### config.mk
export PLATFORM = asap7
export DESIGN_NAME = uc_arbiter
export DESIGN_NICKNAME = d
export VERILOG_FILES = /design/src/rtl/uc_pkg.sv /design/src/rtl/rr_arbiter.sv /design/src/rtl/uc_arbiter.sv
export SDC_FILE = /design/constraint.sdc
export NUM_CORES = 1
export LEC_CHECK = 0
export ABC_CLOCK_PERIOD_IN_PS = 370
export BUFFER_PORTS_ARGS = -buffer_cell BUFx2_ASAP7_75t_R
export CELL_PAD_IN_SITES_DETAIL_PLACEMENT = 0
export CELL_PAD_IN_SITES_GLOBAL_PLACEMENT = 1
export CORE_UTILIZATION = 39
export CORNER = TC
export DETAILED_ROUTE_END_ITERATION = 10
export GPL_ROUTABILITY_DRIVEN = 0
export PLACE_DENSITY = 0.75
export SYNTH_ARGS = -nofsm -noshare
export SYNTH_HDL_FRONTEND = slang
export SYNTH_HIERARCHICAL = 1
export SYNTH_MINIMUM_KEEP_SIZE = 0
export SYNTH_SLANG_ARGS = --single-unit
### constraint.sdc
# times in ps, capacitances in fF
create_clock -name clk -period 370 [get_ports clk]
set_clock_uncertainty 10 [all_clocks]
set_input_delay 92.5 -clock clk [delete_from_list [all_inputs] [get_ports clk]]
set_output_delay 92.5 -clock clk [all_outputs]
set_load 0.5 [all_outputs]
### src/rtl/uc_pkg.sv
// Shared types and constants for the unit-clause path: literal width,
// signed literal type and engine index type.
package uc_pkg;

  localparam int DATA_LEN_DEF = 512;
  localparam int LIT_W        = $clog2(DATA_LEN_DEF);
  localparam int NUM_ENG_DEF  = 4;
  localparam int ENG_IDX_W    = $clog2(NUM_ENG_DEF);

  typedef logic signed [LIT_W-1:0] lit_t;
  typedef logic [ENG_IDX_W-1:0]    eng_idx_t;

endpackage

### src/rtl/rr_arbiter.sv
// Combinational round-robin picker: first request at or after ptr,
// scanning upward with wrap. Returns one-hot grant, its index and any.
module rr_arbiter #(
  parameter int N = 4,
  localparam int IW = (N > 1) ? $clog2(N) : 1
) (
  input  logic [N-1:0]  req,
  input  logic [IW-1:0] ptr,
  output logic [N-1:0]  grant,
  output logic [IW-1:0] grant_idx,
  output logic          any
);

  logic [IW-1:0] scan_idx;

  always_comb begin
    grant     = '0;
    grant_idx = '0;
    any       = 1'b0;
    scan_idx  = '0;
    for (int k = 0; k < N; k++) begin
      scan_idx = IW'((int'(ptr) + k) % N);
      if (!any && req[scan_idx]) begin
        any             = 1'b1;
        grant[scan_idx] = 1'b1;
        grant_idx       = scan_idx;
      end
    end
  end

endmodule

### src/rtl/uc_arbiter.sv
// Unit-clause arbiter: one literal slot per engine, round-robin push into
// the unit clause queue. Optional complement detection under UCA_CONFLICT_EN.
module uc_arbiter
  import uc_pkg::*;
#(
  parameter int DATA_LEN = DATA_LEN_DEF,
  parameter int NUM_ENG  = NUM_ENG_DEF,
  localparam int LW = $clog2(DATA_LEN),
  localparam int IW = $clog2(NUM_ENG)
) (
  input  logic                              clk,
  input  logic                              rst,
  input  logic [NUM_ENG-1:0]                eng_valid,
  input  logic signed [NUM_ENG-1:0][LW-1:0] eng_lit,
  output logic [NUM_ENG-1:0]                eng_ready,
  input  logic                              q_full,
  output logic                              q_push,
  output logic signed [LW-1:0]              q_data,
  output logic                              conflict,
  output logic                              idle
);

  logic [NUM_ENG-1:0] hold_v;
  logic [LW-1:0]      hold_lit [NUM_ENG];
  logic [IW-1:0]      rr_ptr;

  logic [NUM_ENG-1:0] grant_raw;
  logic [NUM_ENG-1:0] grant;
  logic [IW-1:0]      grant_idx;
  logic               req_any;
  logic               block;

  rr_arbiter #(.N(NUM_ENG)) u_rr (
    .req       (hold_v),
    .ptr       (rr_ptr),
    .grant     (grant_raw),
    .grant_idx (grant_idx),
    .any       (req_any)
  );

  assign q_push    = req_any && !q_full && !block;
  assign grant     = q_push ? grant_raw : '0;
  assign q_data    = q_push ? hold_lit[grant_idx] : '0;
  assign eng_ready = ~hold_v | grant;
  assign idle      = ~|hold_v;

  // A slot being drained this cycle may reload in the same edge; zero
  // literals are consumed but never occupy the slot.
  for (genvar i = 0; i < NUM_ENG; i++) begin : g_slot
    always_ff @(posedge clk) begin
      if (rst) begin
        hold_v[i]   <= 1'b0;
        hold_lit[i] <= '0;
      end else if (eng_valid[i] && eng_ready[i]) begin
        hold_v[i]   <= (eng_lit[i] != '0);
        hold_lit[i] <= eng_lit[i];
      end else if (grant[i]) begin
        hold_v[i]   <= 1'b0;
      end
    end
  end

  always_ff @(posedge clk) begin
    if (rst) begin
      rr_ptr <= '0;
    end else if (q_push) begin
      rr_ptr <= (grant_idx == IW'(NUM_ENG - 1)) ? '0 : grant_idx + IW'(1);
    end
  end

`ifdef UCA_CONFLICT_EN
  logic [NUM_ENG*NUM_ENG-1:0] pair_hit;
  logic                       conf_w;
  logic                       conflict_r;

  // x == -y tested as x + y == 0 in literal width
  for (genvar i = 0; i < NUM_ENG; i++) begin : g_ci
    for (genvar j = 0; j < NUM_ENG; j++) begin : g_cj
      if (j > i) begin : g_cmp
        assign pair_hit[i*NUM_ENG+j] = hold_v[i] && hold_v[j] &&
                                       (LW'(hold_lit[i] + hold_lit[j]) == '0);
      end else begin : g_none
        assign pair_hit[i*NUM_ENG+j] = 1'b0;
      end
    end
  end

  assign conf_w = |pair_hit;

  always_ff @(posedge clk) begin
    if (rst) begin
      conflict_r <= 1'b0;
    end else if (conf_w) begin
      conflict_r <= 1'b1;
    end
  end

  assign block    = conf_w || conflict_r;
  assign conflict = conflict_r;
`else
  assign block    = 1'b0;
  assign conflict = 1'b0;
`endif

endmodule

==> impl_metrics.csv, run 1 <==
group,metric,value,unit
run_status,status,"finished, violations left",
run_status,violations,"negative setup slack",
grt,grt_pass1_vias,2859,
pwr,power_frac_comb,0.418,
critical_path,required,268,ps
grt,global_route.overflow_total,0,
timing,maxSlewViolCount,0,
timing,rsz0062_at_grt,"true",
critical_path,crit_slowest_cell,"DFFHQNx1",
floorplanning,die_w,11.6,µm
critical_path,cp_max_fo,5,
synth,synth_cell_types,36,
pwr,p_sw,127,µW
grt,grt_usage,0.0764,
floorplanning,chipHeight,11.6,µm
timing,hold_viol,0,
finish,fin_util,0.504,
timing,fin_crit_sh,1.19,
clocking,clockRootBuffer,"BUFx2",
synth,ys_seq_area_frac,0.344,
flow_run,max-cap-violations,0,
timing,fmax,2.27,GHz
floorplanning,dieArea,134,µm²
finish,nNetsFinal,420,
synth,netlist_top_cells_count,"INVx1 (49), DFFHQNx1 (42), AO32x1 (36)",
finish,fillCellCount,500,
floorplanning,row_count,35,
finish,drive_above_1_share,0.489,
synth,yosysWarnings,33,
pwr,p_leak,0.0391,µW
clocking,clock-sinks,42,
pwr,seqPwrFrac,0.388,
routing,wl,828,µm
synth,post-synth-top-area-cell,"DFFHQNx1",
critical_path,worst-setup-path-type,"reg -> out",
pwr,power,398,µW
routing,drc,0,
synth,syn_nets,323,
clocking,htree_levels,2,
routing,ant_nets,0,
timing,setup_ws,-69.8,ps
routing,wl_per_cell,1.85,µm
grt,grt_max_degree,19,
synth,netlist_area,35.6,µm²
critical_path,cp-end-kind,"primary output",
floorplanning,initial_core_util,0.397,
routing,drtIter0Drc,105,
clocking,clock_path_buffers,2,
routing,drt-pass1-iter-count,4,
clocking,clk_pin_slew,41,ps
synth,ys.flop_type,"DFFHQNx1",
critical_path,slowest_delay,63,ps
synth,synth.most_common_cell,"INVx1",
place,port_buffers,57,
floorplanning,io_pins,59,
critical_path,cp_cell_sequence,"INVx1 -> AO21x1 -> AO21x1 -> AOI22x1 -> BUFx3 -> NAND2x1 -> OA211x2 -> OA21x2 -> BUFx3",
timing,worst_slew_pin_slew,60.5,ps
synth,ys_ff_latch,42,
pwr,ir_drop,2.06,mV
clocking,cts_made_buffers,5,
routing,vias,2993,
routing,viasPerCell,6.68,
synth,synth.top_cell.area_share,0.344,
synth,synth_cells,280,
synth,synth.avg_cell_area,0.127,µm²
grt,grt_pass1_wl,1340,µm
pwr,p_per_area,8790,mW/mm²
pwr,p_sw_frac,0.318,
worst_hold_path,hold_path.class,"in -> reg",
floorplanning,core-area,89.8,µm²
pwr,p_int,272,µW
timing,min_period,440,ps
finish,area_growth_syn_to_layout,27.1,%
timing,setup_viol,14,
pwr,clockPowerShare,0.194,
place,dp_hpwl,628,µm
clocking,tritoncts,"done",
timing,slew-limit-headroom,0.811,
finish,antenna_cells,0,
clocking,worstSkewPairLatency,55,ps
synth,synth_async_sr_flop_share,0,
clocking,cts_hold_buf,0,
synth,yosys-top-cells-area,"DFFHQNx1 (34%), AO32x1 (12%), OA211x2 (7.5%)",
critical_path,arrival,337,ps
critical_path,start_kind,"flip-flop",
## per-layer routing
layer | share of wire | routed length [µm] | GRT usage
M5 | 0.051 | 42 | 0.0296
M4 | 0.082 | 68 | 0.0134
M6 | 0 | 0 | 0
M3 | 0.47 | 387 | 0.150
M7 | 0 | 0 | 0
M2 | 0.40 | 329 | 0.180
## path summary, 6_finish.rpt
check,start,end,slack [ps],cells after the start
min,eng_lit[29],hold_lit[3][2],44,2
max,hold_v[1],q_data[2],-70,9
max reg2reg,hold_v[2],hold_lit[3][3],35,11
min reg2reg,hold_lit[1][0],hold_lit[1][0],52,2
## final cells by class
| type | count | area, µm² | share of cell area |
|---|---|---|---|
| inverters | 56 | 2.78 | 0.0615 |
| multi-input cells | 168 | 18.8 | 0.414 |
| clock buffers | 8 | 0.758 | 0.0167 |
| repair buffers | 103 | 8.66 | 0.191 |
| well taps | 70 | 2.04 | 0.0451 |
| tie cells | 1 | 0.0437 | 0.000966 |
| flip-flops and latches | 42 | 12.2 | 0.270 |
## placed cells by master (no fill, tap or decap), types with 2 or more instances in the layout
| cell type | instances |
|---|---|
| AND2x2 | 13 |
| AOI21x1 | 5 |
| BUFx4f | 2 |
| BUFx2 | 56 |
| INVx1 | 45 |
| BUFx6f | 6 |
| AO21x1 | 7 |
| AO31x2 | 3 |
| AND3x1 | 3 |
| AND2x4 | 2 |
| OR4x1 | 5 |
| OR3x1 | 13 |
| NOR2x1 | 4 |
| BUFx3 | 46 |
| AO32x1 | 36 |
| OA211x2 | 24 |
| DFFHQNx1 | 42 |
| OA21x2 | 12 |
| INVx2 | 7 |
| OA31x2 | 6 |
| AO221x1 | 3 |
| NAND2x1 | 23 |
## power groups by stage
stage                     combinational [µW]  clock (µW)  sequential (µW)
after CTS                                165        77.9              155
final                                    167        77.3              154
after global placement                   151           0              161
after floorplan                          115           0              161
after global routing                     175        81.5              155
after detailed placement                 152           0              161
## registers in the layout, summed over array words and instances, names as in the netlist
register  flops
hold_v        4
hold_lit     36
rr_ptr        2
## repair_timing
| action | in CTS | in global routing |
|---|---|---|
| pin swaps | 15 | 5 |
| endpoints found under the setup margin | 14 | 14 |
| gates resized for setup | 15 | 0 |
| cloned | 3 | 0 |
| setup buffers | 13 | 2 |
## worst max-delay path, delay by kind of cell, from the launching register on
kind | cells | cell delay [ps]
AOI/OAI and AO/OA | 5 | 139
DFF | 1 | 63
and+or+nand+nor | 1 | 11
buffers and inverters | 3 | 69
## cell families (layout without fill, tap and decap cells)
group | count (synthesis) | in the layout | share of synthesized area
and+or+nand+nor | 66 | 66 | 0.168
buffers and inverters | 70 | 167 | 0.134
xor gates and xnor gates | 1 | 1 | 0.00491
DFF | 42 | 42 | 0.344
AOI/OAI and AO/OA | 100 | 101 | 0.349
other | 1 | 1 | 0.00123
## metrics by stage
| stage | worst slack [ps] | hold slack [ps] | std cells | instance area (µm²) | TNS, ps |
|---|---|---|---|---|---|
| after floorplan | -12.5 | 52.2 | 280 | 35.7 | -110 |
| after global placement | -20.6 | 52.8 | 424 | 42.9 | -175 |
| after detailed placement | -25.0 | 53.7 | 424 | 42.9 | -213 |
| after CTS | -69.9 | 43.9 | 446 | 45.1 | -853 |
| after global routing | -80.4 | 41.5 | 448 | 45.3 | -979 |
| final | -69.8 | 43.9 | 448 | 45.3 | -822 |
(Power assumes the default switching activity.)
==> run 2: changes to the inputs <==
--- a/config.mk
+++ b/config.mk
@@ -5,15 +5,17 @@
 export SDC_FILE = /design/constraint.sdc
 export NUM_CORES = 1
 export LEC_CHECK = 0
+export ABC_AREA = 1
 export ABC_CLOCK_PERIOD_IN_PS = 370
 export BUFFER_PORTS_ARGS = -buffer_cell BUFx2_ASAP7_75t_R
 export CELL_PAD_IN_SITES_DETAIL_PLACEMENT = 0
 export CELL_PAD_IN_SITES_GLOBAL_PLACEMENT = 1
-export CORE_UTILIZATION = 39
+export CORE_UTILIZATION = 40
 export CORNER = TC
 export DETAILED_ROUTE_END_ITERATION = 10
 export GPL_ROUTABILITY_DRIVEN = 0
 export PLACE_DENSITY = 0.75
+export RECOVER_POWER = 25
 export SYNTH_ARGS = -nofsm -noshare
 export SYNTH_HDL_FRONTEND = slang
 export SYNTH_HIERARCHICAL = 1
==> run 2 against run 1 <==
  * The flow still finishes with violations (negative setup slack)
  * Largest power group unchanged
  * Worst setup slack worse by 60 ps
  * Flip-flop and latch count unchanged
  * Critical endpoint is now q_data[3]
  * Wire length up 20%
  * Register-to-register slack worse by 68 ps
  * Critical path depth up 5
==> impl_metrics.csv, run 2 <==
group,metric,value,unit
critical_path,start_kind,"flip-flop",
routing,drt-pass1-iter-count,2,
routing,wl_per_cell,1.65,µm
timing,setup_ws,-129,ps
routing,drtIter0Drc,52,
finish,reg_top3,"hold_lit: 36 flops, hold_v: 4 flops, rr_ptr: 2 flops",
synth,netlist_top_cells_count,"NAND2x1 (91), INVx1 (58), NAND3x1 (57)",
timing,min_period,499,ps
grt,grt_usage,0.0766,
routing,wl_m4,59,µm
floorplanning,chipHeight,12.9,µm
finish,fin_util,0.533,
clocking,clk_pin_slew,25,ps
place,dp_hpwl,817,µm
timing,worst_slew_pin_slew,85.7,ps
synth,synth_async_sr_flop_share,0,
critical_path,cp_max_fo,13,
floorplanning,row_count,40,
grt,global_route.overflow_total,0,
synth,synth.most_common_cell,"NAND2x1",
clocking,tritoncts,"done",
grt,grt_pass1_vias,3567,
finish,largest-register,"hold_lit",
run_status,violations,"negative setup slack",
flow_run,max-cap-violations,0,
clocking,clock-sinks,42,
routing,drt-m2-wl,389,µm
timing,slew-limit-headroom,0.732,
place,port_buffers,57,
routing,ant_nets,0,
timing,hold_viol,0,
timing,fin_crit_sh,1.35,
synth,synth.avg_cell_area,0.118,µm²
finish,largest_reg_flops,36,
synth,synth_cell_types,29,
floorplanning,dieArea,166,µm²
floorplanning,die_w,12.9,µm
worst_hold_path,hold_path.class,"in -> reg",
clocking,cts_hold_buf,0,
synth,post-synth-top-area-cell,"DFFHQNx1",
routing,drc,0,
finish,antenna_cells,0,
critical_path,required,268,ps
timing,setup_viol,50,
synth,ys.flop_type,"DFFHQNx1",
finish,final_area,62.5,µm²
pwr,p_leak,0.0515,µW
timing,fin_tns_setup,-2689,ps
clocking,clockRootBuffer,"BUFx4",
timing,maxSlewViolCount,0,
clocking,worstSkewPairLatency,57,ps
finish,area_growth_syn_to_layout,31.9,%
routing,vias,3499,
routing,viasPerCell,5.80,
pwr,p_per_area,16500,mW/mm²
floorplanning,core-area,117,µm²
critical_path,worst-setup-path-type,"reg -> out",
run_status,status,"finished, violations left",
synth,synth_cells,403,
routing,wl_m3,521,µm
clocking,clock_path_buffers,2,
finish,nNetsFinal,565,
finish,drive_above_1_share,0.375,
synth,yosysWarnings,33,
pwr,power,1030,µW
synth,netlist_area,47.4,µm²
synth,yosys-top-cells-area,"DFFHQNx1 (26%), NAND3x1 (19%), NAND2x1 (17%)",
synth,synth.top_cell.area_share,0.258,
timing,rsz0062_at_grt,"true",
timing,fmax,2.00,GHz
routing,wl,994,µm
critical_path,arrival,397,ps
grt,grt_max_degree,20,
clocking,htree_levels,2,
place,pre_cts_slack,-72.2,ps
finish,final_common_cell,"NAND2x1",
floorplanning,initial_core_util,0.404,
clocking,cts_made_buffers,5,
floorplanning,io_pins,59,
synth,syn_nets,446,
finish,final_cell_mix,"NAND2x1 (67), BUFx3 (61), NAND3x1 (54)",
critical_path,cp-end-kind,"primary output",
synth,ys_ff_latch,42,
synth,ys_seq_area_frac,0.258,
pwr,ir_drop,7.04,mV
grt,grt_pass1_wl,1650,µm
place,dpl-instance-area,57.9,µm²
[run 2: worst max-delay path, stage by stage, from the launching register on]
cell      delay (ps)
DFFHQNx1          56
INVx2             20
BUFx6f            26
BUFx3             19
NAND2x1           10
OAI21x1           13
NOR2x1            16
AOI21x1           25
NOR3x1            19
NOR2x1            25
INVx3             22
AO21x1            28
AO21x1            26
AOI21x1           12
BUFx2             19
[run 2: area by class of cell]
cell class,instances,area (µm²)
clock buffers,8,0.904
repair buffers,131,11.8
tie cells,1,0.0437
fillers,673,54.7
flip-flops and latches,42,12.2
inverters,67,3.24
well taps,80,2.33
multi-input cells,274,32.0
[run 2: routing by layer]
metal / share of wire / track usage / vias to the layer above
M5: 0.024 / 0.0167 / 0
M3: 0.52 / 0.167 / 117
M1: - / - / 1498
M7: 0 / 0 / -
M2: 0.39 / 0.167 / 1849
M4: 0.059 / 0.0174 / 35
M6: 0 / 0 / 0
[run 2: worst paths after layout]
kind	start	endpoint	slack, ps	cells after the start
max reg2reg	rr_ptr[0]	hold_lit[2][1]	-33	16
max	rr_ptr[0]	q_data[3]	-129	14
min reg2reg	hold_lit[2][3]	hold_lit[2][3]	55	3
min	eng_valid[3]	hold_v[3]	46	3
[run 2: through the flow]
stage,instances,hold WS [ps]
6_report,603,46.1
5_1_grt,603,44.5
4_1_cts,601,45.4
3_5_place_dp,578,54.5
3_3_place_gp,578,54.2
2_1_floorplan,403,51.8
[run 2: kinds of logic (layout without fill, tap and decap cells)]
kind of cell,Yosys count,in the layout,share of synthesized area
AOI/OAI and AO/OA,83,83,0.183
xor gates and xnor gates,3,3,0.0108
buffers and inverters,86,206,0.106
DFF,42,42,0.258
other,1,1,0.000923
and+or+nand+nor,188,188,0.440
[run 2: timing repair]
action	CTS	global route
setup buffers	12	3
pin swaps	43	19
gates resized for setup	37	9
endpoints found under the setup margin	50	53
gates cloned	4	0
[run 2: report_power, final]
group          switching [µW]  internal [µW]
sequential               10.3            158
clock                    44.3           43.4
combinational             400            374
total                     455            576
==> run 3: changes to the inputs <==
--- a/config.mk
+++ b/config.mk
@@ -10,6 +10,7 @@
 export BUFFER_PORTS_ARGS = -buffer_cell BUFx2_ASAP7_75t_R
 export CELL_PAD_IN_SITES_DETAIL_PLACEMENT = 0
 export CELL_PAD_IN_SITES_GLOBAL_PLACEMENT = 1
+export CORE_MARGIN = 0.75
 export CORE_UTILIZATION = 40
 export CORNER = TC
 export DETAILED_ROUTE_END_ITERATION = 10
==> run 3 against run 2 <==
  * Total power fell by 0.32%
  * Highest routed layer unchanged
  * Cell count rose by 0.17%
  * Via count rose by 0.40%
  * Combinational power rose by 1%
  * Register-to-register slack improved by 4 ps
  * Core utilization fell by 0.30 points
  * The run still ends with negative setup slack unresolved
  * Critical endpoint unchanged
==> impl_metrics.csv, run 3 (synthesis gave the netlist of run 2 again) <==
group,metric,value,unit
routing,drtIter0Drc,39,
flow_run,max-cap-violations,0,
pwr,p_per_area,16500,mW/mm²
timing,min_period,504,ps
critical_path,crit_slowest_cell,"DFFHQNx1",
critical_path,crit_cells,14,
routing,wl_m3,479,µm
finish,largest_reg_flops,36,
critical_path,cp_max_fo,8,
worst_hold_path,hold_path.class,"in -> reg",
finish,drive_above_1_share,0.359,
critical_path,r2r_cells,18,
grt,grt_pass1_wl,1520,µm
finish,largest-register,"hold_lit",
timing,hold_ws,43.9,ps
critical_path,cp-end-kind,"primary output",
timing,fin_tns_setup,-2481,ps
timing,slew-limit-headroom,0.738,
floorplanning,io_pins,59,
timing,setup_viol,50,
finish,reg_top3,"hold_lit: 36 flops, hold_v: 4 flops, rr_ptr: 2 flops",
floorplanning,row_count,40,
timing,setup_ws,-134,ps
critical_path,cp_cell_sequence,"INVx3 -> BUFx6f -> NOR2x2 -> OAI21x1 -> AOI21x1 -> INVx2 -> NOR2x1 -> NOR2x1 -> NAND2x2 -> BUFx6f -> AO21x1 -> AO21x1 -> AOI21x1 -> BUFx3",
grt,global_route.overflow_total,0,
clocking,worstSkewPairLatency,57,ps
clocking,cts_made_buffers,5,
finish,nNetsFinal,567,
finish,antenna_cells,0,
floorplanning,initial_core_util,0.404,
critical_path,crit_buf_inv,5,
grt,grt_usage,0.0779,
routing,drt-pass1-iter-count,2,
critical_path,required,268,ps
critical_path,crit_family,"compound AO/OA/AOI/OAI gates",
run_status,violations,"negative setup slack",
clocking,cts_hold_buf,0,
pwr,p_leak,0.0519,µW
floorplanning,dieArea,153,µm²
finish,final_common_cell,"NAND2x1",
clocking,clockRootBuffer,"BUFx4",
clocking,htree_levels,2,
place,dp_hpwl,768,µm
critical_path,worst-setup-path-type,"reg -> out",
routing,drt-m2-wl,386,µm
timing,worst_slew_pin_slew,83.8,ps
timing,fmax,1.98,GHz
clocking,clock-sinks,42,
floorplanning,die_w,12.4,µm
critical_path,start_kind,"flip-flop",
timing,maxSlewViolCount,0,
critical_path,slowest_delay,59,ps
worst_hold_path,holdPathStages,3,
grt,grt_max_degree,21,
routing,wl_m4,54,µm
pwr,ir_drop,7.84,mV
clocking,tritoncts,"done",
routing,wl_per_cell,1.56,µm
clocking,clock_path_buffers,2,
grt,grt_pass1_vias,3469,
place,port_buffers,57,
floorplanning,chipHeight,12.4,µm
critical_path,arrival,402,ps
routing,vias,3513,
routing,viasPerCell,5.82,
routing,drc,0,
floorplanning,core-area,117,µm²
routing,ant_nets,0,
clocking,clk_pin_slew,25,ps
run_status,status,"finished, violations left",
finish,area_growth_syn_to_layout,31.2,%
place,pre_cts_slack,-77.4,ps
finish,final_cell_mix,"NAND2x1 (76), BUFx3 (60), NAND3x1 (57)",
timing,fin_crit_sh,1.36,
timing,rsz0062_at_grt,"true",
routing,wl,942,µm
finish,fin_util,0.530,
timing,hold_viol,0,
==> run 3: cell types whose count changed in the layout (fill, tap and decap cells not counted), sizes merged <==
cell  change
BUF       -1
INV       +2
==> run 3: power by group <==
part / switching [µW] / total [µW] / internal [µW]
logic: 398 / 784 / 386
clock network: 44.3 / 74.9 / 30.6
registers: 9.88 / 168 / 158
==> run 3: repair_timing <==
item	4_1_cts	5_1_grt
endpoints found under the setup margin	50	52
gates resized for setup	40	10
pin swaps	50	14
gates cloned	5	1
setup buffers	11	2
==> run 3: path summary, 6_finish.rpt <==
kind                                startpoint  slack [ps]              to
worst max-delay path                 rr_ptr[0]        -134       q_data[3]
worst min-delay path                eng_lit[5]          44  hold_lit[0][5]
worst max register to register       rr_ptr[0]         -29  hold_lit[2][0]
worst min register to register  hold_lit[1][4]          55  hold_lit[1][4]
==> run 3: per-stage QoR <==
step	power (µW)	area, µm²	std cells
floorplan	710	47.9	403
global placement	868	58.1	578
detailed placement	872	58.1	578
CTS	1020	61.5	601
global route	1070	62.2	604
finish	1030	62.2	604
==> run 3: cell type report <==
type | count | area [µm²]
Timing Repair inverter | 1 | 0.0583
Tap cell | 80 | 2.33
Clock inverter | 1 | 0.0729
Tie cell | 1 | 0.0437
Fill cell | 647 | 55.1
Sequential cell | 42 | 12.2
Multi-Input combinational cell | 274 | 31.2
Inverter | 67 | 3.25
Timing Repair Buffer | 132 | 12.3
Clock buffer | 6 | 0.627
==> run 3: worst min-delay path, delay by kind of cell <==
kind | cells | cell delay, ps
buffers and inverters | 1 | 17
AND/OR/NAND/NOR | 2 | 18
==> run 3: layer usage <==
layer,track usage,up-vias,part of all wire
M3,0.163,113,0.51
M7,0,-,0
M5,0.0180,0,0.023
M4,0.0200,37,0.057
M6,0,0,0
M1,-,1505,-
M2,0.176,1858,0.41
